This design was run with modified .lib files in place of the original ASAP7 PDK's. Gate delays, capacitances and power were changed (see the excerpt below), so these are not the results of the original ASAP7. The PDK's .lef, .gds and wire RC files are unchanged.

`config.mk`:
```
export PLATFORM = asap7
export DESIGN_NAME = dmem_port_arbiter_flat
export DESIGN_NICKNAME = d
export VERILOG_FILES = /design/src/rtl/dmem_port_arbiter_if.sv /design/src/rtl/dmem_port_arbiter.sv /design/src/flat_wrapper.sv
export SDC_FILE = /design/constraint.sdc
export NUM_CORES = 1
export LEC_CHECK = 0
export BC_NLDM_LIB_FILES = /design/modified/asap7sc7p5t_AO_RVT_FF_nldm_211120.lib /design/modified/asap7sc7p5t_INVBUF_RVT_FF_nldm_220122.lib /design/modified/asap7sc7p5t_OA_RVT_FF_nldm_211120.lib /design/modified/asap7sc7p5t_SIMPLE_RVT_FF_nldm_211120.lib /design/modified/asap7sc7p5t_SEQ_RVT_FF_nldm_220123.lib
export BUFFER_PORTS_ARGS = -buffer_cell BUFx2_ASAP7_75t_R
export CORE_ASPECT_RATIO = 2
export CORE_MARGIN = 1
export CORE_UTILIZATION = 46
export CORNER = BC
export DETAILED_ROUTE_END_ITERATION = 16
export PLACE_DENSITY = 0.83
export SETUP_SLACK_MARGIN = 2.0
export SYNTH_ARGS = -nofsm -noshare
export SYNTH_HDL_FRONTEND = slang
export SYNTH_SLANG_ARGS = --single-unit
```
`constraint.sdc`:
```
# times in ps, capacitances in fF
create_clock -name clk -period 230 [get_ports clk]
set_input_delay 23 -clock clk [delete_from_list [all_inputs] [get_ports clk]]
set_output_delay 23 -clock clk [all_outputs]
set_load 1 [all_outputs]
```
`src/rtl/dmem_port_arbiter_if.sv`:
```
// ---------------------------------------------------------------------------
// dmem_port_arbiter_if
// Bus bundle between the two data-memory requesters (MEM stage "cpu" and UART
// debug engine "dbg"), the arbiter, and the single-port data memory.
//   cpu_*  : cpu request/command in, grant/stall/read-return out
//   dbg_*  : dbg request/command/lock in, grant/read-return/locked out
//   mem_*  : memory command out, mem_rdata in (valid 1 cycle after a read)
// Modports:
//   slave  : arbiter view
//   master : environment view (requesters + memory)
// ---------------------------------------------------------------------------
interface dmem_port_arbiter_if #(
  parameter int ADDR_W = 32,
  parameter int DATA_W = 32
);
  logic              cpu_req;
  logic              cpu_we;
  logic [ADDR_W-1:0] cpu_addr;
  logic [DATA_W-1:0] cpu_wdata;
  logic              cpu_gnt;
  logic              cpu_stall;
  logic              cpu_rvalid;
  logic [DATA_W-1:0] cpu_rdata;

  logic              dbg_req;
  logic              dbg_we;
  logic              dbg_lock;
  logic [ADDR_W-1:0] dbg_addr;
  logic [DATA_W-1:0] dbg_wdata;
  logic              dbg_gnt;
  logic              dbg_rvalid;
  logic [DATA_W-1:0] dbg_rdata;
  logic              dbg_locked;

  logic              mem_en;
  logic              mem_we;
  logic [ADDR_W-1:0] mem_addr;
  logic [DATA_W-1:0] mem_wdata;
  logic [DATA_W-1:0] mem_rdata;

  modport slave (
    input  cpu_req, cpu_we, cpu_addr, cpu_wdata,
    output cpu_gnt, cpu_stall, cpu_rvalid, cpu_rdata,
    input  dbg_req, dbg_we, dbg_lock, dbg_addr, dbg_wdata,
    output dbg_gnt, dbg_rvalid, dbg_rdata, dbg_locked,
    output mem_en, mem_we, mem_addr, mem_wdata,
    input  mem_rdata
  );

  modport master (
    output cpu_req, cpu_we, cpu_addr, cpu_wdata,
    input  cpu_gnt, cpu_stall, cpu_rvalid, cpu_rdata,
    output dbg_req, dbg_we, dbg_lock, dbg_addr, dbg_wdata,
    input  dbg_gnt, dbg_rvalid, dbg_rdata, dbg_locked,
    input  mem_en, mem_we, mem_addr, mem_wdata,
    output mem_rdata
  );
endinterface

```
`src/rtl/dmem_port_arbiter.sv`:
```
// ---------------------------------------------------------------------------
// dmem_port_arbiter
// Shares the single-port data memory between the pipeline MEM stage (cpu) and
// the UART debug loader/dumper (dbg). cpu has priority, but a waiting dbg
// request is served after at most MAX_CPU_BURST consecutive cpu grants. dbg
// can lock the port for atomic multi-word bursts; the pipeline is stalled
// whenever it requests and is not granted.
// Ports:
//   clk  : clock, all state updates on the rising edge
//   rst  : synchronous active-high reset
//   bus  : dmem_port_arbiter_if.slave (cpu_*, dbg_*, mem_* signals)
// ---------------------------------------------------------------------------
module dmem_port_arbiter #(
  parameter int ADDR_W        = 32,
  parameter int DATA_W        = 32,
  parameter int MAX_CPU_BURST = 8
) (
  input  logic                clk,
  input  logic                rst,
  dmem_port_arbiter_if.slave  bus
);

  localparam int                CNT_W   = $clog2(MAX_CPU_BURST + 1);
  localparam logic [CNT_W-1:0]  MAX_CNT = CNT_W'(MAX_CPU_BURST);

  typedef enum logic {
    CPU_PRI,
    DBG_LOCKED
  } state_t;

  state_t            state;
  state_t            state_next;
  logic [CNT_W-1:0]  starve_cnt;
  logic [CNT_W-1:0]  starve_next;
  logic              cpu_gnt;
  logic              dbg_gnt;

  logic              cpu_rd_pend;
  logic              dbg_rd_pend;
  logic [DATA_W-1:0] cpu_rdata_q;
  logic [DATA_W-1:0] dbg_rdata_q;

  logic [ADDR_W-1:0] addr_sel;
  logic [DATA_W-1:0] wdata_sel;
  logic              we_sel;

  // -------------------------------------------------------------------------
  // Next-state / grant logic
  // -------------------------------------------------------------------------
  always_comb begin
    // NOTE: every output of this block gets a default first, so no path can
    // leave a signal unassigned and infer a latch.
    state_next  = state;
    starve_next = '0;
    cpu_gnt     = 1'b0;
    dbg_gnt     = 1'b0;

    unique case (state)
      CPU_PRI: begin
        if (bus.cpu_req && (!bus.dbg_req || (starve_cnt < MAX_CNT))) begin
          cpu_gnt = 1'b1;
          // A cpu grant with dbg waiting implies starve_cnt < MAX_CNT, so the
          // increment saturates naturally at MAX_CNT; dbg idle clears it.
          if (bus.dbg_req) begin
            starve_next = starve_cnt + 1'b1;
          end
        end else if (bus.dbg_req) begin
          dbg_gnt = 1'b1;
          if (bus.dbg_lock) begin
            state_next = DBG_LOCKED;
          end
        end
      end

      DBG_LOCKED: begin
        // cpu is shut out entirely; dbg gets every cycle it asks for, and the
        // cycle that drops the lock is still served.
        dbg_gnt = bus.dbg_req;
        if (!bus.dbg_lock) begin
          state_next = CPU_PRI;
        end
      end

      default: state_next = CPU_PRI;
    endcase
  end

  // -------------------------------------------------------------------------
  // Memory command mux; idle cycles drive zeros so the bus is quiet.
  // -------------------------------------------------------------------------
  always_comb begin
    addr_sel  = '0;
    wdata_sel = '0;
    we_sel    = 1'b0;
    if (cpu_gnt) begin
      addr_sel  = bus.cpu_addr;
      wdata_sel = bus.cpu_wdata;
      we_sel    = bus.cpu_we;
    end else if (dbg_gnt) begin
      addr_sel  = bus.dbg_addr;
      wdata_sel = bus.dbg_wdata;
      we_sel    = bus.dbg_we;
    end
  end

  assign bus.mem_en    = cpu_gnt | dbg_gnt;
  assign bus.mem_we    = we_sel;
  assign bus.mem_addr  = addr_sel;
  assign bus.mem_wdata = wdata_sel;

  assign bus.cpu_gnt    = cpu_gnt;
  assign bus.dbg_gnt    = dbg_gnt;
  assign bus.cpu_stall  = bus.cpu_req & ~cpu_gnt;
  assign bus.dbg_locked = (state == DBG_LOCKED);

  // -------------------------------------------------------------------------
  // Read return. The memory presents data the cycle after the read strobe, so
  // the returning owner sees mem_rdata directly during its rvalid pulse and a
  // held copy afterwards; the other requester's rdata is untouched.
  // -------------------------------------------------------------------------
  assign bus.cpu_rvalid = cpu_rd_pend;
  assign bus.dbg_rvalid = dbg_rd_pend;
  assign bus.cpu_rdata  = cpu_rd_pend ? bus.mem_rdata : cpu_rdata_q;
  assign bus.dbg_rdata  = dbg_rd_pend ? bus.mem_rdata : dbg_rdata_q;

  // -------------------------------------------------------------------------
  // State registers
  // -------------------------------------------------------------------------
  always_ff @(posedge clk) begin
    // NOTE: sequential state uses non-blocking assignments so every register
    // samples the pre-edge values regardless of statement order.
    if (rst) begin
      // Clearing the pending flags drops any read that was in flight.
      state       <= CPU_PRI;
      starve_cnt  <= '0;
      cpu_rd_pend <= 1'b0;
      dbg_rd_pend <= 1'b0;
      cpu_rdata_q <= '0;
      dbg_rdata_q <= '0;
    end else begin
      state       <= state_next;
      starve_cnt  <= starve_next;
      cpu_rd_pend <= cpu_gnt & ~bus.cpu_we;
      dbg_rd_pend <= dbg_gnt & ~bus.dbg_we;
      if (cpu_rd_pend) begin
        cpu_rdata_q <= bus.mem_rdata;
      end
      if (dbg_rd_pend) begin
        dbg_rdata_q <= bus.mem_rdata;
      end
    end
  end

endmodule

```
`src/flat_wrapper.sv`:
```
// flat-port wrapper written by rule: the top's interface ports become plain ports
module dmem_port_arbiter_flat 
#(
  parameter int ADDR_W        = 32,
  parameter int DATA_W        = 32,
  parameter int MAX_CPU_BURST = 8
)
  (clk, rst, bus_cpu_req, bus_cpu_we, bus_cpu_addr, bus_cpu_wdata, bus_cpu_gnt, bus_cpu_stall, bus_cpu_rvalid, bus_cpu_rdata, bus_dbg_req, bus_dbg_we, bus_dbg_lock, bus_dbg_addr, bus_dbg_wdata, bus_dbg_gnt, bus_dbg_rvalid, bus_dbg_rdata, bus_dbg_locked, bus_mem_en, bus_mem_we, bus_mem_addr, bus_mem_wdata, bus_mem_rdata);
  dmem_port_arbiter_if #(.ADDR_W(ADDR_W), .DATA_W(DATA_W)) bus_i ();
  input  logic clk;
  input  logic rst;
  input wire logic [$bits(bus_i.cpu_req)-1:0] bus_cpu_req;
  input wire logic [$bits(bus_i.cpu_we)-1:0] bus_cpu_we;
  input wire logic [$bits(bus_i.cpu_addr)-1:0] bus_cpu_addr;
  input wire logic [$bits(bus_i.cpu_wdata)-1:0] bus_cpu_wdata;
  output wire logic [$bits(bus_i.cpu_gnt)-1:0] bus_cpu_gnt;
  output wire logic [$bits(bus_i.cpu_stall)-1:0] bus_cpu_stall;
  output wire logic [$bits(bus_i.cpu_rvalid)-1:0] bus_cpu_rvalid;
  output wire logic [$bits(bus_i.cpu_rdata)-1:0] bus_cpu_rdata;
  input wire logic [$bits(bus_i.dbg_req)-1:0] bus_dbg_req;
  input wire logic [$bits(bus_i.dbg_we)-1:0] bus_dbg_we;
  input wire logic [$bits(bus_i.dbg_lock)-1:0] bus_dbg_lock;
  input wire logic [$bits(bus_i.dbg_addr)-1:0] bus_dbg_addr;
  input wire logic [$bits(bus_i.dbg_wdata)-1:0] bus_dbg_wdata;
  output wire logic [$bits(bus_i.dbg_gnt)-1:0] bus_dbg_gnt;
  output wire logic [$bits(bus_i.dbg_rvalid)-1:0] bus_dbg_rvalid;
  output wire logic [$bits(bus_i.dbg_rdata)-1:0] bus_dbg_rdata;
  output wire logic [$bits(bus_i.dbg_locked)-1:0] bus_dbg_locked;
  output wire logic [$bits(bus_i.mem_en)-1:0] bus_mem_en;
  output wire logic [$bits(bus_i.mem_we)-1:0] bus_mem_we;
  output wire logic [$bits(bus_i.mem_addr)-1:0] bus_mem_addr;
  output wire logic [$bits(bus_i.mem_wdata)-1:0] bus_mem_wdata;
  input wire logic [$bits(bus_i.mem_rdata)-1:0] bus_mem_rdata;
  assign bus_i.cpu_req = bus_cpu_req;
  assign bus_i.cpu_we = bus_cpu_we;
  assign bus_i.cpu_addr = bus_cpu_addr;
  assign bus_i.cpu_wdata = bus_cpu_wdata;
  assign bus_cpu_gnt = bus_i.cpu_gnt;
  assign bus_cpu_stall = bus_i.cpu_stall;
  assign bus_cpu_rvalid = bus_i.cpu_rvalid;
  assign bus_cpu_rdata = bus_i.cpu_rdata;
  assign bus_i.dbg_req = bus_dbg_req;
  assign bus_i.dbg_we = bus_dbg_we;
  assign bus_i.dbg_lock = bus_dbg_lock;
  assign bus_i.dbg_addr = bus_dbg_addr;
  assign bus_i.dbg_wdata = bus_dbg_wdata;
  assign bus_dbg_gnt = bus_i.dbg_gnt;
  assign bus_dbg_rvalid = bus_i.dbg_rvalid;
  assign bus_dbg_rdata = bus_i.dbg_rdata;
  assign bus_dbg_locked = bus_i.dbg_locked;
  assign bus_mem_en = bus_i.mem_en;
  assign bus_mem_we = bus_i.mem_we;
  assign bus_mem_addr = bus_i.mem_addr;
  assign bus_mem_wdata = bus_i.mem_wdata;
  assign bus_i.mem_rdata = bus_mem_rdata;
  dmem_port_arbiter #(.ADDR_W(ADDR_W), .DATA_W(DATA_W), .MAX_CPU_BURST(MAX_CPU_BURST)) u_core (.clk(clk), .rst(rst), .bus(bus_i));
endmodule
```
`asap7_excerpts/config.mk`:
```
# Excerpt of asap7/config.mk
# A value set with ?= is a default, which the design's own settings replace.
export DONT_USE_CELLS          = *x1p*_ASAP7* *xp*_ASAP7*
export DONT_USE_CELLS          += SDF* ICG*
export PLACE_DENSITY ?= 0.60
export MIN_ROUTING_LAYER       ?= M2
export MIN_CLK_ROUTING_LAYER   ?= M4
export MAX_ROUTING_LAYER       ?= M7
```
`asap7_excerpts/tech.lef`:
```
# Excerpt of asap7/lef/asap7_tech_1x_201209.lef
LAYER M2
  TYPE ROUTING ;
  DIRECTION HORIZONTAL ;
  WIDTH 0.018 ;
  PITCH 0.045 0.036 ;
END M2
LAYER M3
  TYPE ROUTING ;
  DIRECTION VERTICAL ;
  PITCH 0.036 ;
  WIDTH 0.018 ;
END M3
LAYER M4
  TYPE ROUTING ;
  DIRECTION HORIZONTAL ;
  PITCH 0.048 ;
  WIDTH 0.024 ;
END M4
LAYER M5
  TYPE ROUTING ;
  DIRECTION VERTICAL ;
  PITCH 0.048 ;
  WIDTH 0.024 ;
END M5
LAYER M6
  TYPE ROUTING ;
  DIRECTION HORIZONTAL ;
  PITCH 0.064 ;
  WIDTH 0.032 ;
END M6
LAYER M7
  TYPE ROUTING ;
  DIRECTION VERTICAL ;
  PITCH 0.064 ;
  WIDTH 0.032 ;
  TYPE ROUTING ;
  DIRECTION VERTICAL ;
END M7
# Excerpt of asap7/lef/asap7sc7p5t_28_R_1x_220121a.lef
SITE asap7sc7p5t
  CLASS CORE ;
  SIZE 0.054 BY 0.270 ;
END asap7sc7p5t
```
`asap7_excerpts/setRC.tcl`:
```
# Excerpt of asap7/setRC.tcl
# Resistance in kohm and capacitance in fF, per um of wire. Final timing uses extracted values instead.
set_layer_rc -layer M2 -resistance 4.62311E-02 -capacitance 1.84542E-01
set_layer_rc -layer M3 -resistance 3.63251E-02 -capacitance 1.53955E-01
set_layer_rc -layer M4 -resistance 2.03083E-02 -capacitance 1.89434E-01
set_layer_rc -layer M5 -resistance 1.93005E-02 -capacitance 1.71593E-01
set_layer_rc -layer M6 -resistance 1.18619E-02 -capacitance 1.76146E-01
set_layer_rc -layer M7 -resistance 1.25311E-02 -capacitance 1.47030E-01
set_wire_rc -signal -resistance 3.23151E-02 -capacitance 1.73323E-01
set_wire_rc -clock -resistance 5.13971E-02 -capacitance 1.44549E-01
```
`asap7_excerpts/modified/cells.lib`:
```
/* modified .lib (not the original values) */
/* An excerpt, not the whole library; the values are the modified ones that the flow read. Cells:
   for some kinds of gate, the type with the most instances after synthesis of run 1. Some cells of
   the worst setup path after layout of run 1 are included. Some of that path's arcs have their
   delay table, with only the index points near the path's slews and loads. The other tables are
   samples, cut to their first index points. All files have the units and conditions of the first.
   Other cells, attributes and tables are omitted. */
/* /design/modified/asap7sc7p5t_AO_RVT_FF_nldm_211120.lib (modified) */
library (asap7sc7p5t_AO_RVT_FF_nldm_211120) {
  delay_model : table_lookup;
  capacitive_load_unit (1,ff);
  leakage_power_unit : "1pW";
  time_unit : "1ps";
  voltage_unit : "1V";
  nom_voltage : 0.77;
  lu_table_template (delay_template_7x7_x1) {
    variable_1 : input_net_transition;
    variable_2 : total_output_net_capacitance;
  }
  cell (AO21x1_ASAP7_75t_R) {
    area : 0.08748;
    leakage_power () {
      value : 29.5254;
    }
    pin (Y) {
      direction : output;
      function : "(A1 * A2) + (B)";
    }
    pin (A1) {
      direction : input;
      capacitance : 0.706809;
    }
    pin (A2) {
      direction : input;
      capacitance : 0.722957;
    }
    pin (B) {
      direction : input;
      capacitance : 0.723288;
    }
  }
  cell (AO21x2_ASAP7_75t_R) {
    area : 0.10206;
    pin (Y) {
      direction : output;
      function : "(A1 * A2) + (B)";
      timing () {
        related_pin : "A2";
        timing_sense : positive_unate;
        timing_type : combinational;
        cell_fall (delay_template_7x7_x1) {
          index_1 ("10, 20, 40");
          index_2 ("1.44, 2.88");
          values ( \
            "22.396, 25.4619", \
            "26.1733, 29.1979", \
            "32.069, 35.2269" \
          );
        }
      }
    }
    pin (A1) {
      direction : input;
      capacitance : 0.706384;
    }
    pin (A2) {
      direction : input;
      capacitance : 0.724536;
    }
    pin (B) {
      direction : input;
      capacitance : 0.724825;
    }
  }
}
/* /design/modified/asap7sc7p5t_INVBUF_RVT_FF_nldm_220122.lib (modified) */
library (asap7sc7p5t_INVBUF_RVT_FF_nldm_211120) {
  lu_table_template (delay_template_7x7_x1) {
    variable_1 : input_net_transition;
    variable_2 : total_output_net_capacitance;
  }
  cell (BUFx2_ASAP7_75t_R) {
    area : 0.0729;
    leakage_power () {
      value : 40.8799;
    }
    pin (Y) {
      direction : output;
      function : "A";
    }
    pin (A) {
      direction : input;
      capacitance : 0.773236;
    }
  }
  cell (BUFx6f_ASAP7_75t_R) {
    area : 0.1458;
    pin (Y) {
      direction : output;
      function : "A";
      timing () {
        related_pin : "A";
        timing_sense : positive_unate;
        timing_type : combinational;
        cell_fall (delay_template_7x7_x1) {
          index_1 ("20, 40");
          index_2 ("5.76, 11.52, 23.04");
          values ( \
            "22.6059, 25.9938, 32.0555", \
            "28.2375, 31.7825, 37.975" \
          );
        }
      }
    }
    pin (A) {
      direction : input;
      capacitance : 1.78643;
    }
  }
  cell (INVx1_ASAP7_75t_R) {
    area : 0.04374;
    leakage_power () {
      value : 20.5482;
    }
    pin (Y) {
      direction : output;
      function : "!A";
    }
    pin (A) {
      direction : input;
      capacitance : 0.758925;
    }
  }
  cell (INVx5_ASAP7_75t_R) {
    area : 0.10206;
    pin (Y) {
      direction : output;
      function : "!A";
      timing () {
        related_pin : "A";
        timing_sense : negative_unate;
        timing_type : combinational;
        cell_fall (delay_template_7x7_x1) {
          index_1 ("20, 40");
          index_2 ("5.76, 11.52, 23.04");
          values ( \
            "8.83925, 12.4892, 18.2368", \
            "11.2174, 16.0876, 23.6626" \
          );
        }
      }
    }
    pin (A) {
      direction : input;
      capacitance : 3.58355;
    }
  }
}
/* /design/modified/asap7sc7p5t_OA_RVT_FF_nldm_211120.lib (modified) */
library (asap7sc7p5t_OA_RVT_FF_nldm_211120) {
  lu_table_template (delay_template_7x7_x1) {
    variable_1 : input_net_transition;
    variable_2 : total_output_net_capacitance;
  }
  power_lut_template (power_template_7x7_x1) {
    variable_1 : input_transition_time;
    variable_2 : total_output_net_capacitance;
  }
  cell (OA211x2_ASAP7_75t_R) {
    area : 0.11664;
    leakage_power () {
      value : 85.6986;
    }
    pin (Y) {
      direction : output;
      function : "(A1 * B * C) + (A2 * B * C)";
      timing () {
        related_pin : "A1";
        timing_sense : positive_unate;
        timing_type : combinational;
        cell_rise (delay_template_7x7_x1) {
          index_1 ("5, 10, 20");
          index_2 ("1.44, 2.88");
          values ( \
            "18.0039, 20.6865", \
            "19.3242, 21.9178", \
            "21.8663, 24.5228" \
          );
        }
      }
      internal_power () {
        related_pin : "C";
        when : "(!A1 * A2 * B)";
        rise_power (power_template_7x7_x1) {
          index_1 ("5, 10, 20");
          index_2 ("1.44, 2.88");
          values ( \
            "0.256383, 0.263086", \
            "0.254006, 0.260481", \
            "0.251055, 0.256525" \
          );
        }
      }
    }
    pin (A1) {
      direction : input;
      capacitance : 0.681869;
    }
    pin (A2) {
      direction : input;
      capacitance : 0.718728;
    }
    pin (B) {
      direction : input;
      capacitance : 0.550641;
    }
    pin (C) {
      direction : input;
      capacitance : 0.563549;
    }
  }
}
/* /design/modified/asap7sc7p5t_SIMPLE_RVT_FF_nldm_211120.lib (modified) */
library (asap7sc7p5t_SIMPLE_RVT_FF_nldm_250407) {
  lu_table_template (delay_template_7x7) {
    variable_1 : input_net_transition;
    variable_2 : total_output_net_capacitance;
  }
  power_lut_template (power_template_7x7) {
    variable_1 : input_transition_time;
    variable_2 : total_output_net_capacitance;
  }
  cell (AND2x2_ASAP7_75t_R) {
    area : 0.08748;
    cell_leakage_power : 53.9198;
    leakage_power () {
      value : 53.9198;
    }
    pin (Y) {
      direction : output;
      function : "(A * B)";
      timing () {
        related_pin : "A";
        timing_sense : positive_unate;
        timing_type : combinational;
        cell_rise (delay_template_7x7) {
          index_1 ("5, 10");
          index_2 ("1.44, 2.88");
          values ( \
            "22.4295, 26.2701", \
            "23.9266, 27.7635" \
          );
        }
      }
      internal_power () {
        related_pin : "B";
        rise_power (power_template_7x7) {
          index_1 ("5, 10, 20");
          index_2 ("1.44, 2.88, 5.76");
          values ( \
            "0.646771, 0.668369, 0.689157", \
            "0.636991, 0.65587, 0.678761", \
            "0.624683, 0.63636, 0.660881" \
          );
        }
      }
    }
    pin (A) {
      direction : input;
      capacitance : 0.661667;
    }
    pin (B) {
      direction : input;
      capacitance : 0.675103;
    }
  }
  cell (NAND2x1_ASAP7_75t_R) {
    area : 0.08748;
    cell_leakage_power : 44.5439;
    leakage_power () {
      value : 44.5439;
    }
    pin (Y) {
      direction : output;
      function : "(!A) + (!B)";
    }
    pin (A) {
      direction : input;
      capacitance : 1.42425;
    }
    pin (B) {
      direction : input;
      capacitance : 1.42633;
    }
  }
  cell (NAND2x2_ASAP7_75t_R) {
    area : 0.1458;
    pin (Y) {
      direction : output;
      function : "(!A) + (!B)";
      timing () {
        related_pin : "A";
        timing_sense : negative_unate;
        timing_type : combinational;
        cell_rise (delay_template_7x7) {
          index_1 ("20, 40, 80, 160");
          index_2 ("2.88, 5.76");
          values ( \
            "14.3618, 18.3916", \
            "19.1122, 24.367", \
            "26.0188, 32.9268", \
            "36.3852, 45.4666" \
          );
        }
      }
    }
    pin (A) {
      direction : input;
      capacitance : 2.7708;
    }
    pin (B) {
      direction : input;
      capacitance : 2.93272;
    }
  }
  cell (NOR2x1_ASAP7_75t_R) {
    area : 0.08748;
    cell_leakage_power : 33.4872;
    leakage_power () {
      value : 33.4872;
    }
    pin (Y) {
      direction : output;
      function : "(!A * !B)";
      timing () {
        related_pin : "A";
        timing_sense : negative_unate;
        timing_type : combinational;
        cell_rise (delay_template_7x7) {
          index_1 ("5, 10");
          index_2 ("0.72, 1.44, 2.88");
          values ( \
            "10.4339, 13.3389, 19.0207", \
            "12.3081, 15.3058, 21.016" \
          );
        }
      }
    }
    pin (A) {
      direction : input;
      capacitance : 1.42717;
    }
    pin (B) {
      direction : input;
      capacitance : 1.44649;
    }
  }
  cell (OR2x2_ASAP7_75t_R) {
    area : 0.08748;
    cell_leakage_power : 66.2154;
    leakage_power () {
      value : 66.2154;
    }
    pin (Y) {
      direction : output;
      function : "(A) + (B)";
      timing () {
        related_pin : "A";
        timing_sense : positive_unate;
        timing_type : combinational;
        cell_rise (delay_template_7x7) {
          index_1 ("5, 10, 20");
          index_2 ("1.44, 2.88, 5.76");
          values ( \
            "15.8549, 18.4693, 23.0781", \
            "17.5873, 20.1949, 24.8123", \
            "20.8523, 23.4599, 28.065" \
          );
        }
      }
    }
    pin (A) {
      direction : input;
      capacitance : 0.505225;
    }
    pin (B) {
      direction : input;
      capacitance : 0.503397;
    }
  }
  cell (XOR2x2_ASAP7_75t_R) {
    area : 0.16038;
    cell_leakage_power : 83.5916;
    leakage_power () {
      value : 83.5916;
    }
    pin (Y) {
      direction : output;
      function : "(A * !B) + (!A * B)";
      timing () {
        related_pin : "A";
        timing_sense : non_unate;
        timing_type : combinational;
        cell_rise (delay_template_7x7) {
          index_1 ("5, 10");
          index_2 ("1.44, 2.88, 5.76");
          values ( \
            "24.4097, 27.1416, 31.7921", \
            "25.9603, 28.6965, 33.346" \
          );
        }
      }
    }
    pin (A) {
      direction : input;
      capacitance : 1.16512;
    }
    pin (B) {
      direction : input;
      capacitance : 1.26564;
    }
  }
}
/* /design/modified/asap7sc7p5t_SEQ_RVT_FF_nldm_220123.lib (modified) */
library (asap7sc7p5t_SEQ_RVT_FF_nldm_220123) {
  lu_table_template (delay_template_7x7) {
    variable_1 : input_net_transition;
    variable_2 : total_output_net_capacitance;
  }
  power_lut_template (passive_power_template_7x1) {
    variable_1 : input_transition_time;
  }
  cell (DFFHQNx1_ASAP7_75t_R) {
    area : 0.2916;
    leakage_power () {
      value : 60.2792;
    }
    pin (QN) {
      direction : output;
      function : "IQN";
      timing () {
        related_pin : "CLK";
        timing_sense : non_unate;
        timing_type : rising_edge;
        cell_fall (delay_template_7x7) {
          index_1 ("20, 40");
          index_2 ("2.88, 5.76");
          values ( \
            "65.501, 78.1735", \
            "71.1065, 83.7787" \
          );
        }
      }
    }
    pin (CLK) {
      direction : input;
      capacitance : 0.51157;
      internal_power () {
        when : "(!D * !QN)";
        fall_power (passive_power_template_7x1) {
          index_1 ("5, 10");
          values ( \
            "1.27739, 1.26708" \
          );
        }
      }
    }
    pin (D) {
      direction : input;
      capacitance : 0.608923;
    }
    ff (IQN,IQNN) {
      clocked_on : "CLK";
      next_state : "!D";
    }
  }
}
```
Results with the modified .lib:
# --- Word-level counts from Yosys, hierarchy flattened ---
# Index checks and enable logic that the tools add are counted.
totals:
  ff_bits: 71
  inputBits: 167
  elab_cells: 39
op_classes:
  add_sub_neg: 1
  order_cmp: 1
  muxes: 17
  bitwise_logic: 10
  n_reduce_logical: 4
ops:
  columns: ["cell", "n"]
  rows:
  - ["$mux 32", 6]
  - ["$mux 1", 9]
  - ["$not 1->1", 6]
  - ["$add 4x1->4 const B", 1]
  - ["$lt 4x4->1 const B", 1]
  - ["$pmux 1 s2", 2]
  - ["$reduce_or 4->1", 1]
  - ["$and 1x1->1", 3]
  - ["$logic_and 1x1->1", 1]
  - ["$logic_not 1->1", 1]
  - ["$logic_or 1x1->1", 1]
  - ["$or 1x1->1", 1]

# --- Longest topological paths before layout ---
# Gate-level depths: netlist of run 1.
depth:
  word_depth: 7
  mapped_depth: 6

# --- Worst setup path after synthesis of run 1 ---
# Ideal clock, no wire load.
synth_path:
  path_kind: "reg2out"
  startpoint: "register u_core.state (netlist: u_core.bus.dbg_locked)"
  endpoint: "output bus_mem_addr[23]"
  arrival_ps: 186.5
  required_time_ps: 207.0
  setup_slack_ps: 20.5
  stages_incl_launch_ff: 7
  n_path_buf: 2
  path_cell_list: "DFFHQNx1 -> NAND2x2 -> AO21x2 -> INVx4 -> BUFx12f -> BUFx12f -> AO21x2"
synth_between:
  elab_chain_len: 4
  word_cells_on_any_way: 5
synth_lines:
  columns: ["element", "line_no", "source"]
  rows:
  - ["start, declared", "dmem_port_arbiter.sv:31", "state_t state;"]
  - ["start signal, assigned", "dmem_port_arbiter.sv:141", "state <= state_next;"]
  - ["$not 1->1", "dmem_port_arbiter.sv:58", "unique case (state)"]
  - ["$pmux 1 s2", "dmem_port_arbiter.sv:58", null]
  - ["$mux 32", "dmem_port_arbiter.sv:99", "end else if (dbg_gnt) begin"]
  - ["$mux 32 (*)", "dmem_port_arbiter.sv:95", "if (cpu_gnt) begin"]
  - ["end, declared", "flat_wrapper.sv:31", "output wire logic [$bits(bus_i.mem_addr)-1:0] bus_mem_addr;"]
# Mark *: on every way between the ends. The rest lies on a longest branch, timed or not.

# --- Final worst setup path of run 1 ---
layout_path:
  startpoint: "register u_core.state (netlist: u_core.bus.dbg_locked)"
  endpoint: "output bus_mem_addr[30]"
# Same word-level chain as after synthesis.

# --- Cells and area after synthesis of run 1, for the excerpt's cell types ---
synth_cells_by_type:
  columns: ["cell", "n", "total_area_um2"]
  rows:
  - ["DFFHQNx1", 71, 20.704]
  - ["AND2x2", 70, 6.124]
  - ["OA211x2", 66, 7.698]
  - ["NOR2x1", 63, 5.511]
  - ["OR2x2", 63, 5.511]
  - ["AO21x1", 36, 3.149]
  - ["AO21x2", 31, 3.164]
  - ["BUFx2", 26, 1.895]
  - ["INVx1", 6, 0.262]
  - ["NAND2x1", 2, 0.175]
  - ["XOR2x2", 1, 0.160]
  - ["NAND2x2", 1, 0.146]
  - ["other types (11)", 94, 9.914]
  - ["all cells", 530, 64.414]

# --- Cell delays on the worst setup path of the routed design of run 1 ---
# Extracted parasitics: loads include the wires, and delays are computed at the effective capacitance, not at the whole load.
layout_path_start:
  path_kind: "reg2out"
  launch_clock_arrival_ps: 62.3
layout_path_arcs:
  columns: ["cell", "pins", "edge_in_out", "wire_delay_in_ps", "input_transition_ps", "load_fF", "arc_delay_ps"]
  rows:
  - ["DFFHQNx1", "CLK -> QN", "rise -> fall", 0.0, 22.3, 3.86, 70.3]
  - ["NAND2x2", "A -> Y", "fall -> rise", 0.4, 43.5, 5.43, 24.3]
  - ["AO21x2", "B -> Y", "rise -> rise", 0.4, 28.3, 7.72, 32.3]
  - ["INVx5", "A -> Y", "rise -> fall", 1.0, 34.9, 13.87, 15.3]
  - ["BUFx6f", "A -> Y", "fall -> fall", 3.0, 25.3, 6.83, 24.6]
  - ["AO21x2", "A2 -> Y", "fall -> fall", 0.6, 12.6, 1.12, 22.7]
  - ["BUFx3", "A -> Y", "fall -> fall", 0.1, 9.0, 1.81, 17.3]
layout_path_end:
  arrival_ps: 274.8
  required_time_ps: 207.0
  setup_slack_ps: -67.8

Results with the modified .lib:
==> results.ini, run 1 <==
[power]
pwr_density_cell_nw_per_um2=16000
switching_share_pct=23.0
p_comb_share_pct=29.3
clockPowerShare_pct=20.6
power.switching_w=0.000392
post-layout-total-power_w=0.00170
p_int_w=0.00131
vdd_ir_drop_max_mv=5.59
pwr-share-seq_pct=50.1
leakage_nw=43.9

[final_layout]
final_cell_mix=BUFx2, BUFx3, DFFHQNx1
final_util_pct=77.4
n_antenna_cell=0
syn_to_final_growth_pct=64.6
layout_commonest_cell=BUFx2
final_cells=1013
fin_nets=1053
drive_above_1_share_pct=83.1

[synthesis]
synth_fp_nets=697
yosys_warnings=1
netlist_instances=530
ys_seq_area_share_pct=32.1
synth_top_area_cell=DFFHQNx1
synth_top_area_share_pct=32.1
ys_types=23
synth-seq-cells=71
syn-cell-area_um2=64.4
syn_avg_cell_area_um2=0.122
ys_top_cells_by_area=DFFHQNx1, OA211x2, OA21x2, AND2x2, NOR2x1

[critical_path]
cp_cell_sequence=NAND2x2 -> AO21x2 -> INVx5 -> BUFx6f -> AO21x2 -> BUFx3
critPathLaunchType=flop
rrSetupSlack_ps=20
crit_top_cell=AO21x2
cp_slowest_stage_delay_ps=70
required_ps=207
critical_path_arrival_ps=275
cpMaxStageDelayCell=DFFHQNx1
cp-end-kind=primary output
critPathKind=reg -> out
cp_max_fo=7

[sta]
finalCriticalPeriod_ps=298
fin_worst_skew_ps=4.26
relSlewSlack_pct=74.0
fin_crit_sh_pct=129
max_freq_mhz=3360
setup_slack_ps=-67.8
hold_ws_ps=7.61
rsz0062_at_grt=yes
worstMarginPinSlew_ps=83.1
finalSetupViolations=132
hold_viol_final=0
slew_viol_final=0

[grt]
grt_pass1_vias=6709
gr-usage-all-layers_pct=13.5
grt_pass1_wl_um=3330
gr-total-overflow=0
grt_max_degree=66

[floorplan]
die_x_um=10.4
io_pins=303
fp.dieH_um=18.7
start_util_pct=47.0
coreArea_um2=137
dieArea_um2=194
rows=61

[hold_path]
hold_class=in -> reg

[clock_network]
ctsLongestPathBuffers=2
clk_latency_ps=64
root_buffer=BUFx4
clkSinkCount=71
clk_pin_slew_worst_paths_ps=25
cts_buffers=9
cts_tree=done
htree_levels=3

[drt]
drtIter0Drc=98
detail-route-antenna-nets=0
vias=6796
wl_per_cell_um=2.39
firstDrtPassIters=6
wl_m4_um=350
drc=0
route.m3.wl_um=1250
routed_wl_um=2420
viasPerCell=6.71
wl_m2_um=656

[placed_design]
gp_congestion=0.670
dp_hpwl_um=1600
portBuffers=302
pre_cts_slack_ps=3.97
post-place-cells=926

[run_status]
status=complete, but fails checks
violations=setup timing

[run]
drv_cap=0

[repair_timing]
item / 4_1_cts / 5_1_grt
gates resized for setup: 145 / 160
endpoints found under the setup margin: 132 / 134
hold endpoints to repair: 67 / 0
hold buffers: 37 / 0
setup buffers: 11 / 7
pin swaps: 61 / 44
gates cloned: 13 / 9
[through the flow]
stage | instance area, µm² | TNS, ps
2_1_floorplan | 64.4 | 0
3_3_place_gp | 88.1 | 0
3_5_place_dp | 88.1 | 0
4_1_cts | 99.8 | -7257
5_1_grt | 106 | -8724
6_report | 106 | -7832
[cells in the mapped netlist (all sizes together)]
cell type and instances:
DFFHQN 71, BUF 48, AO21 67, AND5 1
OAI21 1, NAND2 3, AND4 1, INV 8
OA211 66, AND3 2, OR3 1, NOR2 63
AND2 70, OA21 64, OR2 63, XOR2 1
[layout make-up]
type                            count  area [µm²]
Multi-Input combinational cell    403        43.7
Timing Repair Buffer              391        35.5
Fill cell                         523        31.0
Sequential cell                    71        20.7
Tap cell                          122        3.56
Clock buffer                       10        1.04
Clock inverter                      6       0.787
Inverter                            8       0.496
Timing Repair inverter              2       0.146
[worst max-delay path, delay by kind of cell (launching register included)]
family                 cells  cell delay, ps
DFF                        1              70
and+or+nand+nor            1              24
buffers and inverters      3              57
AOI/OAI and AO/OA          2              55
[state kept, by name, summed over array words and instances, names as in the netlist]
register / flops
u_core.bus.dbg_locked: 1
u_core.cpu_rdata_q: 32
u_core.bus.cpu_rvalid: 1
u_core.bus.dbg_rvalid: 1
u_core.starve_cnt: 4
u_core.dbg_rdata_q: 32
[power by group through the flow]
stage	Sequential [W]	Clock [W]	Combinational (W)
2_1_floorplan	0.000881	0	0.000214
3_3_place_gp	0.000881	0	0.000377
3_5_place_dp	0.000881	0	0.000380
4_1_cts	0.000849	0.000352	0.000446
5_1_grt	0.000852	0.000366	0.000511
6_report	0.000851	0.000351	0.000498
[final timing paths]
kind,from,to,depth (start not counted)
max,u_core.bus.dbg_locked$_SDFF_PP0_,bus_mem_addr[30],6
min,bus_mem_rdata[24],u_core.dbg_rdata_q[24]$_SDFF_PP0_,4
max reg2reg,u_core.bus.dbg_locked$_SDFF_PP0_,u_core.bus.cpu_rvalid$_SDFF_PP0_,5
min reg2reg,u_core.cpu_rdata_q[12]$_SDFF_PP0_,u_core.cpu_rdata_q[12]$_SDFF_PP0_,2
[routing by layer]
metal / up-vias / global-route usage [%] / share of wire (%)
M7: - / 0 / 0
M6: 0 / 0 / 0
M5: 0 / 5.56 / 7.0
M4: 154 / 8.57 / 14
M3: 655 / 29.9 / 51
M2: 3466 / 21.6 / 27
M1: 2521 / - / -
[cells by family after synthesis]
logic type / count (synthesis) / synth area share (%)
xor gates and xnor gates: 1 / 0.249
AOI/OAI and AO/OA: 198 / 32.1
and+or+nand+nor: 204 / 27.9
DFF: 71 / 32.1
buffers and inverters: 56 / 7.65
(Power assumes the default switching activity.)
==> inputs of run 2 (changes only) <==
ABC_AREA = 1   (was unset)
CORE_MARGIN = 0.5   (was 1)
CORE_UTILIZATION = 45   (was 46)
PLACE_DENSITY = 0.82   (was 0.83)
Results with the modified .lib:
==> run 2 against run 1 <==
Against the previous run:
- the run still ends with setup timing unresolved
- flip-flop and latch count did not move
- highest routed layer unchanged
- wire length decreased by 20%
- cell count rose by 2.1%
- sequential power increased by 2.9%
- area after synthesis fell by 3.7%
- combinational power increased by 13%
- clock power shrank 5%
- synthesized cell count shrank 0.19%
- die area shrank 16%
- utilization shrank 2.9 points
==> results.ini, run 2 <==
[run_status]
status=complete, but fails checks  ; unchanged
violations=setup timing  ; unchanged

[grt]
gr-usage-all-layers_pct=14.2  ; was 13.5%
grt_pass1_wl_um=2890  ; was 3330 µm
grt_pass1_vias=6058  ; was 6,709
gr-total-overflow=0  ; unchanged
grt_max_degree=38  ; was 66

[sta]
setup_slack_ps=-49.6  ; was -67.8 ps
rsz0062_at_grt=yes  ; unchanged
finalCriticalPeriod_ps=280  ; was 298 ps
slew_viol_final=0  ; unchanged
fin_crit_sh_pct=122  ; was 129%
hold_viol_final=0  ; unchanged
max_freq_mhz=3580  ; was 3360 MHz
finalSetupViolations=134  ; was 132
fin_worst_skew_ps=3.36  ; was 4.26 ps
worstMarginPinSlew_ps=81.9  ; was 83.1 ps
hold_ws_ps=7.97  ; was 7.61 ps
relSlewSlack_pct=74.4  ; was 74.0%

[synthesis]
synthArstFlopShare_pct=0  ; unchanged
synthFlopType=DFFHQNx1  ; unchanged
synth_top_area_cell=DFFHQNx1  ; unchanged
synth_fp_nets=696  ; was 697
netlist_instances=529  ; was 530
synth_top_area_share_pct=33.4  ; was 32.1%
ys_top_cells_by_count=INVx1, DFFHQNx1, NAND2x1  ; was DFFHQNx1, AND2x2, OA211x2
synth.most_common_cell=INVx1  ; was DFFHQNx1
ys_top_cells_by_area=DFFHQNx1, OAI22x1, OA21x2, INVx1, NAND2x1  ; was DFFHQNx1, OA211x2, OA21x2, AND2x2, NOR2x1
ys_seq_area_share_pct=33.4  ; was 32.1%
syn-cell-area_um2=62.0  ; was 64.4 µm²
synth_xor_area_share_pct=0.517  ; was 0.249%
ys_types=21  ; was 23
synth_compound_area_share_pct=26.8  ; was 32.1%
yosys_warnings=1  ; unchanged
syn_avg_cell_area_um2=0.117  ; was 0.122 µm²
synth-seq-cells=71  ; unchanged
synth_fa_ha_area_share_pct=0  ; unchanged
synthSimpleGateAreaFrac_pct=21.6  ; was 27.9%
synth_comb_area_leader=compound AO/OA/AOI/OAI gates  ; unchanged

[clock_network]
clk_pin_slew_worst_paths_ps=24  ; was 25 ps
htree_levels=3  ; unchanged
cts_tree=done  ; unchanged
ctsLongestPathBuffers=2  ; unchanged
cts_buffers=9  ; unchanged
clkSinkCount=71  ; unchanged
clk_latency_ps=62  ; was 64 ps
root_buffer=BUFx4  ; unchanged

[floorplan]
dieArea_um2=164  ; was 194 µm²
coreArea_um2=136  ; was 137 µm²
fp.dieH_um=17.6  ; was 18.7 µm
rows=61  ; unchanged
start_util_pct=45.6  ; was 47.0%
die_x_um=9.30  ; was 10.4 µm
io_pins=303  ; unchanged

[hold_path]
hold_class=in -> reg  ; unchanged
min_to=u_core.cpu_rdata_q[13]$_SDFF_PP0_  ; was u_core.dbg_rdata_q[24]$_SDFF_PP0_
min_path_cells=4  ; unchanged
min_from=bus_mem_rdata[13]  ; was bus_mem_rdata[24]

[drt]
routed_wl_um=1940  ; was 2420 µm
wl_m2_um=598  ; was 656 µm
route.m3.wl_um=980  ; was 1250 µm
wl_per_cell_um=1.87  ; was 2.39 µm
vias=6070  ; was 6,796
wl_m4_um=230  ; was 350 µm
drc=0  ; unchanged
detail-route-antenna-nets=0  ; unchanged
viasPerCell=5.87  ; was 6.71
firstDrtPassIters=4  ; was 6
drtIter0Drc=29  ; was 98

[placed_design]
portBuffers=302  ; unchanged
dp_hpwl_um=1350  ; was 1600 µm
dpl_cell_area_um2=85.4  ; was 88.1 µm²
gp_congestion=0.645  ; was 0.670

[final_layout]
fin_nets=1074  ; was 1,053
syn_to_final_growth_pct=63.4  ; was 64.6%
final_cell_mix=BUFx2, INVx1, BUFx3  ; was BUFx2, BUFx3, DFFHQNx1
reg_top3=u_core.cpu_rdata_q x32, u_core.dbg_rdata_q x32, u_core.starve_cnt x4  ; unchanged
drive_above_1_share_pct=66.6  ; was 83.1%
n_antenna_cell=0  ; unchanged
layout_commonest_cell=BUFx2  ; unchanged
finalInstanceArea_um2=101  ; was 106 µm²

[critical_path]
critPathLaunchType=flop  ; unchanged
r2r_start=u_core.bus.cpu_rvalid$_SDFF_PP0_  ; was u_core.bus.dbg_locked$_SDFF_PP0_
critical_path_arrival_ps=257  ; was 275 ps
cp-end-kind=primary output  ; unchanged
r2r-end=u_core.cpu_rdata_q[10]$_SDFF_PP0_  ; was u_core.bus.cpu_rvalid$_SDFF_PP0_
required_ps=207  ; about the same
cp_max_fo=8  ; was 7
rrSetupSlack_ps=8  ; was 20 ps
critPathKind=reg -> out  ; unchanged
rr_worst_depth=6  ; was 5

[power]
leakage_nw=36.7  ; was 43.9 nW
pwr_density_cell_nw_per_um2=17500  ; was 16,000 nW/µm²
vdd_ir_drop_max_mv=4.97  ; was 5.59 mV

[run]
drv_cap=0  ; unchanged

-- run 2: cell types whose count changed after synthesis, moves of 62 or more --
cell and change:
NOR2x1 -62, OA211x2 -66, OR2x2 -63, INVx1 +137, OAI22x1 +65, NAND2x1 +65
-- run 2: worst max-delay path by stage --
stage,startpoint,depth (start not counted),to
after floorplan,u_core.bus.dbg_locked$_SDFF_PP0_,6,bus_mem_wdata[10]
after global placement,u_core.bus.dbg_locked$_SDFF_PP0_,6,bus_mem_wdata[18]
after detailed placement,u_core.bus.dbg_locked$_SDFF_PP0_,6,bus_mem_addr[31]
after CTS,u_core.starve_cnt[3]$_SDFF_PP0_,6,bus_cpu_stall
after global routing,u_core.bus.dbg_locked$_SDFF_PP0_,6,bus_cpu_stall
final,u_core.bus.dbg_locked$_SDFF_PP0_,6,bus_mem_addr[20]
-- run 2: where the power goes --
group	total [W]	switching (W)	internal (W)
registers	0.000876	0.0000193	0.000857
clock network	0.000335	0.000188	0.000146
logic	0.000563	0.000232	0.000331
-- run 2: metrics by stage --
stage	TNS (ps)	utilization (%)	setup WS, ps	instances	power, W
after global placement	0	62.7	8.33	937	0.00134
after detailed placement	0	62.7	5.44	937	0.00134
after floorplan	0	-	33.7	529	0.00116
after CTS	-6407	73.0	-58.3	1027	0.00176
final	-5781	74.5	-49.6	1034	0.00177
after global routing	-6871	74.5	-56.4	1034	0.00181
-- run 2: cell families (layout without fill, tap and decap cells) --
kind of cell | count (synthesis) | in the layout
and+or+nand+nor | 141 | 142
buffers and inverters | 181 | 563
AOI/OAI and AO/OA | 134 | 134
xor gates and xnor gates | 2 | 2
DFF | 71 | 71
-- run 2: what timing repair did --
action / in CTS / in global routing
endpoints found under the hold margin: 63 / 0
setup endpoints to repair: 134 / 136
gates resized for setup: 212 / 32
setup buffers: 16 / 3
pin swaps: 31 / 5
gates cloned: 17 / 5
hold buffers: 41 / 0
-- run 2: critical path, cell delays in order (launching register included) --
cell and delay (ps):
DFFHQNx1 65, NAND2x1 17, OAI21x1 15, BUFx6f 25
BUFx3 34, OAI22x1 14, BUFx2 21
-- run 2: per-layer routing --
metal / GRT usage (%) / up-vias / part of all wire [%]
M7: 0 / - / 0
M6: 0 / 0 / 0
M5: 5.73 / 0 / 6.6
M4: 7.07 / 145 / 12
M3: 29.9 / 515 / 51
M2: 26.6 / 3038 / 31
M1: - / 2372 / -
-- run 2: final cells by class --
class / instances / area [µm²]
Tap cell: 122 / 3.56
Fill cell: 669 / 34.7
Timing Repair Buffer: 401 / 35.7
Clock buffer: 10 / 1.04
Clock inverter: 6 / 0.510
Inverter: 146 / 6.55
Sequential cell: 71 / 20.8
Multi-Input combinational cell: 278 / 33.3
==> inputs of run 3 (changes only) <==
CAP_MARGIN = 0   (was unset)
GPL_TIMING_DRIVEN = 0   (was unset)
RECOVER_POWER = 50   (was unset)
Results with the modified .lib:
==> run 3 against run 2 <==
Against the previous run:
- the run still ends with setup timing unresolved
- register-to-register slack better by 6 ps
- critical path depth rose by 1
- worst hold slack worse by 5.5 ps
- count of clock-buffer cells in the layout is the same
- clock power down 4%
==> results.ini, run 3 (synthesis gave the netlist of run 2 again) <==
[sta]
worstMarginPinSlew_ps=69.9  ; was 81.9 ps
max_freq_mhz=3400  ; was 3580 MHz
relSlewSlack_pct=78.2  ; was 74.4%
finalCriticalPeriod_ps=294  ; was 280 ps
fin_crit_sh_pct=128  ; was 122%
slew_viol_final=0  ; unchanged
hold_ws_ps=2.43  ; was 7.97 ps
fin_worst_skew_ps=3.04  ; was 3.36 ps
setup_slack_ps=-64.2  ; was -49.6 ps
finalSetupViolations=134  ; unchanged
hold_viol_final=0  ; unchanged
rsz0062_at_grt=yes  ; unchanged

[placed_design]
dpl_cell_area_um2=87.6  ; was 85.4 µm²
pre_cts_slack_ps=-1.50  ; was 5.44 ps
portBuffers=302  ; unchanged
dp_hpwl_um=1470  ; was 1350 µm
gp_congestion=0.636  ; was 0.645

[critical_path]
cp_slowest_stage_delay_ps=68  ; was 65 ps
required_ps=207  ; about the same
cp_top_family=buffers and inverters  ; unchanged
cpMaxStageDelayCell=DFFHQNx1  ; unchanged
critPathLaunchType=flop  ; unchanged
critPathBufInv=4  ; was 3
cp_cell_sequence=NAND2x1 -> INVx2 -> NAND2x2 -> BUFx12f -> BUFx6f -> OAI22x1 -> BUFx2  ; was NAND2x1 -> OAI21x1 -> BUFx6f -> BUFx3 -> OAI22x1 -> BUFx2
critical_path_arrival_ps=271  ; was 257 ps
critPathKind=reg -> out  ; unchanged
cp-end-kind=primary output  ; unchanged
cp_max_fo=6  ; was 8

[final_layout]
n_fill_cell=648  ; was 669
fin_nets=1088  ; was 1,074
layout_commonest_cell=BUFx2  ; unchanged
drive_above_1_share_pct=65.7  ; was 66.6%
n_antenna_cell=0  ; unchanged
syn_to_final_growth_pct=61.7  ; was 63.4%
reg_top3=u_core.cpu_rdata_q x32, u_core.dbg_rdata_q x32, u_core.starve_cnt x4  ; unchanged
finalInstanceArea_um2=100  ; was 101 µm²
final_cell_mix=BUFx2, INVx1, BUFx3  ; unchanged

[power]
switching_share_pct=24.5  ; was 24.8%
p_comb_share_pct=31.8  ; about the same
clockPowerShare_pct=18.3  ; was 18.9%
pwr-share-seq_pct=49.9  ; was 49.4%
vdd_ir_drop_max_mv=5.24  ; was 4.97 mV
pwr_density_cell_nw_per_um2=17400  ; was 17,500 nW/µm²
leakage_nw=35.2  ; was 36.7 nW
p_int_w=0.00132  ; was 0.00133 W
post-layout-total-power_w=0.00175  ; was 0.00177 W
power.switching_w=0.000429  ; was 0.000440 W

[clock_network]
clk_pin_slew_worst_paths_ps=21  ; was 24 ps
ctsLongestPathBuffers=2  ; unchanged
clk_latency_ps=62  ; about the same
clkSinkCount=71  ; unchanged
root_buffer=BUFx4  ; unchanged
cts_buffers=9  ; unchanged
htree_levels=3  ; unchanged
cts_tree=done  ; unchanged

[floorplan]
coreArea_um2=136  ; unchanged
rows=61  ; unchanged
io_pins=303  ; unchanged
dieArea_um2=164  ; unchanged
die_x_um=9.30  ; unchanged
start_util_pct=45.6  ; unchanged
fp.dieH_um=17.6  ; unchanged

[drt]
firstDrtPassIters=4  ; unchanged
routed_wl_um=1930  ; was 1940 µm
detail-route-antenna-nets=0  ; unchanged
drc=0  ; unchanged
wl_per_cell_um=1.84  ; was 1.87 µm
vias=6111  ; was 6,070
viasPerCell=5.83  ; was 5.87
drtIter0Drc=67  ; was 29

[hold_path]
hold_class=in -> reg  ; unchanged

[grt]
grt_pass1_vias=6377  ; was 6,058
grt_pass1_wl_um=2890  ; about the same
gr-usage-all-layers_pct=14.1  ; was 14.2%
gr-total-overflow=0  ; unchanged
grt_max_degree=13  ; was 38

[run_status]
status=complete, but fails checks  ; unchanged
violations=setup timing  ; unchanged

[run]
drv_cap=0  ; unchanged

[run 3: cell count changes in the layout (fill, tap and decap cells not counted), sizes merged]
cell | previous run | this run
NAND2 | 70 | 69
BUF | 411 | 426
[run 3: power groups by stage]
stage	Combinational, W	Clock [W]	Sequential [W]
final	0.000557	0.000320	0.000874
after global routing	0.000573	0.000334	0.000875
after CTS	0.000539	0.000321	0.000870
after detailed placement	0.000463	0	0.000901
after global placement	0.000460	0	0.000900
after floorplan	0.000265	0	0.000900
[run 3: final cells by class]
type | instances | area [µm²] | area share (%)
Clock buffer | 10 | 1.04 | 1.03
Inverter | 146 | 6.52 | 6.50
Tap cell | 122 | 3.56 | 3.55
Timing Repair Buffer | 381 | 30.5 | 30.4
Clock inverter | 6 | 0.423 | 0.421
Buffer | 35 | 5.00 | 4.98
Multi-Input combinational cell | 277 | 32.6 | 32.5
Sequential cell | 71 | 20.7 | 20.6
[run 3: repair_timing]
item | in CTS | in global routing
endpoints found under the hold margin | 63 | 0
gates resized for setup | 142 | 47
pin swaps | 26 | 17
cloned | 14 | 1
setup endpoints to repair | 134 | 134
hold buffers | 41 | 0
setup buffers | 18 | 5
[run 3: final timing paths]
kind / slack (ps) / from / cells after the start / end
worst max-delay path: -64 / u_core.bus.dbg_locked$_SDFF_PP0_ / 7 / bus_mem_wdata[24]
worst min-delay path: 2 / bus_dbg_req / 4 / u_core.starve_cnt[2]$_SDFF_PP0_
worst max register to register: 13 / u_core.bus.dbg_rvalid$_SDFF_PP0_ / 5 / u_core.dbg_rdata_q[2]$_SDFF_PP0_
worst min register to register: 64 / u_core.starve_cnt[2]$_SDFF_PP0_ / 3 / u_core.starve_cnt[3]$_SDFF_PP0_
[run 3: worst reg2reg max path, stage by stage (launching register included)]
cell	delay [ps]
DFFHQNx1	59
BUFx2	38
BUFx2	51
NAND2x2	19
OA21x2	18
AND2x2	22
[run 3: routing by layer]
layer | wire [µm] | global-route usage, % | vias up
M1 | - | - | 2399
M2 | 540 | 23.0 | 3066
M3 | 1040 | 32.5 | 502
M4 | 247 | 7.85 | 144
M5 | 100 | 4.84 | 0
M6 | 0 | 0 | 0
M7 | 0 | 0 | -
[run 3: per-stage QoR]
step,utilization (%),setup TNS [ps],instances
floorplan,-,0,529
CTS,72.4,-6011,1042
finish,73.7,-6775,1048
global route,73.7,-7918,1048
global placement,64.4,-0.0803,953
detailed placement,64.4,-5.11,953
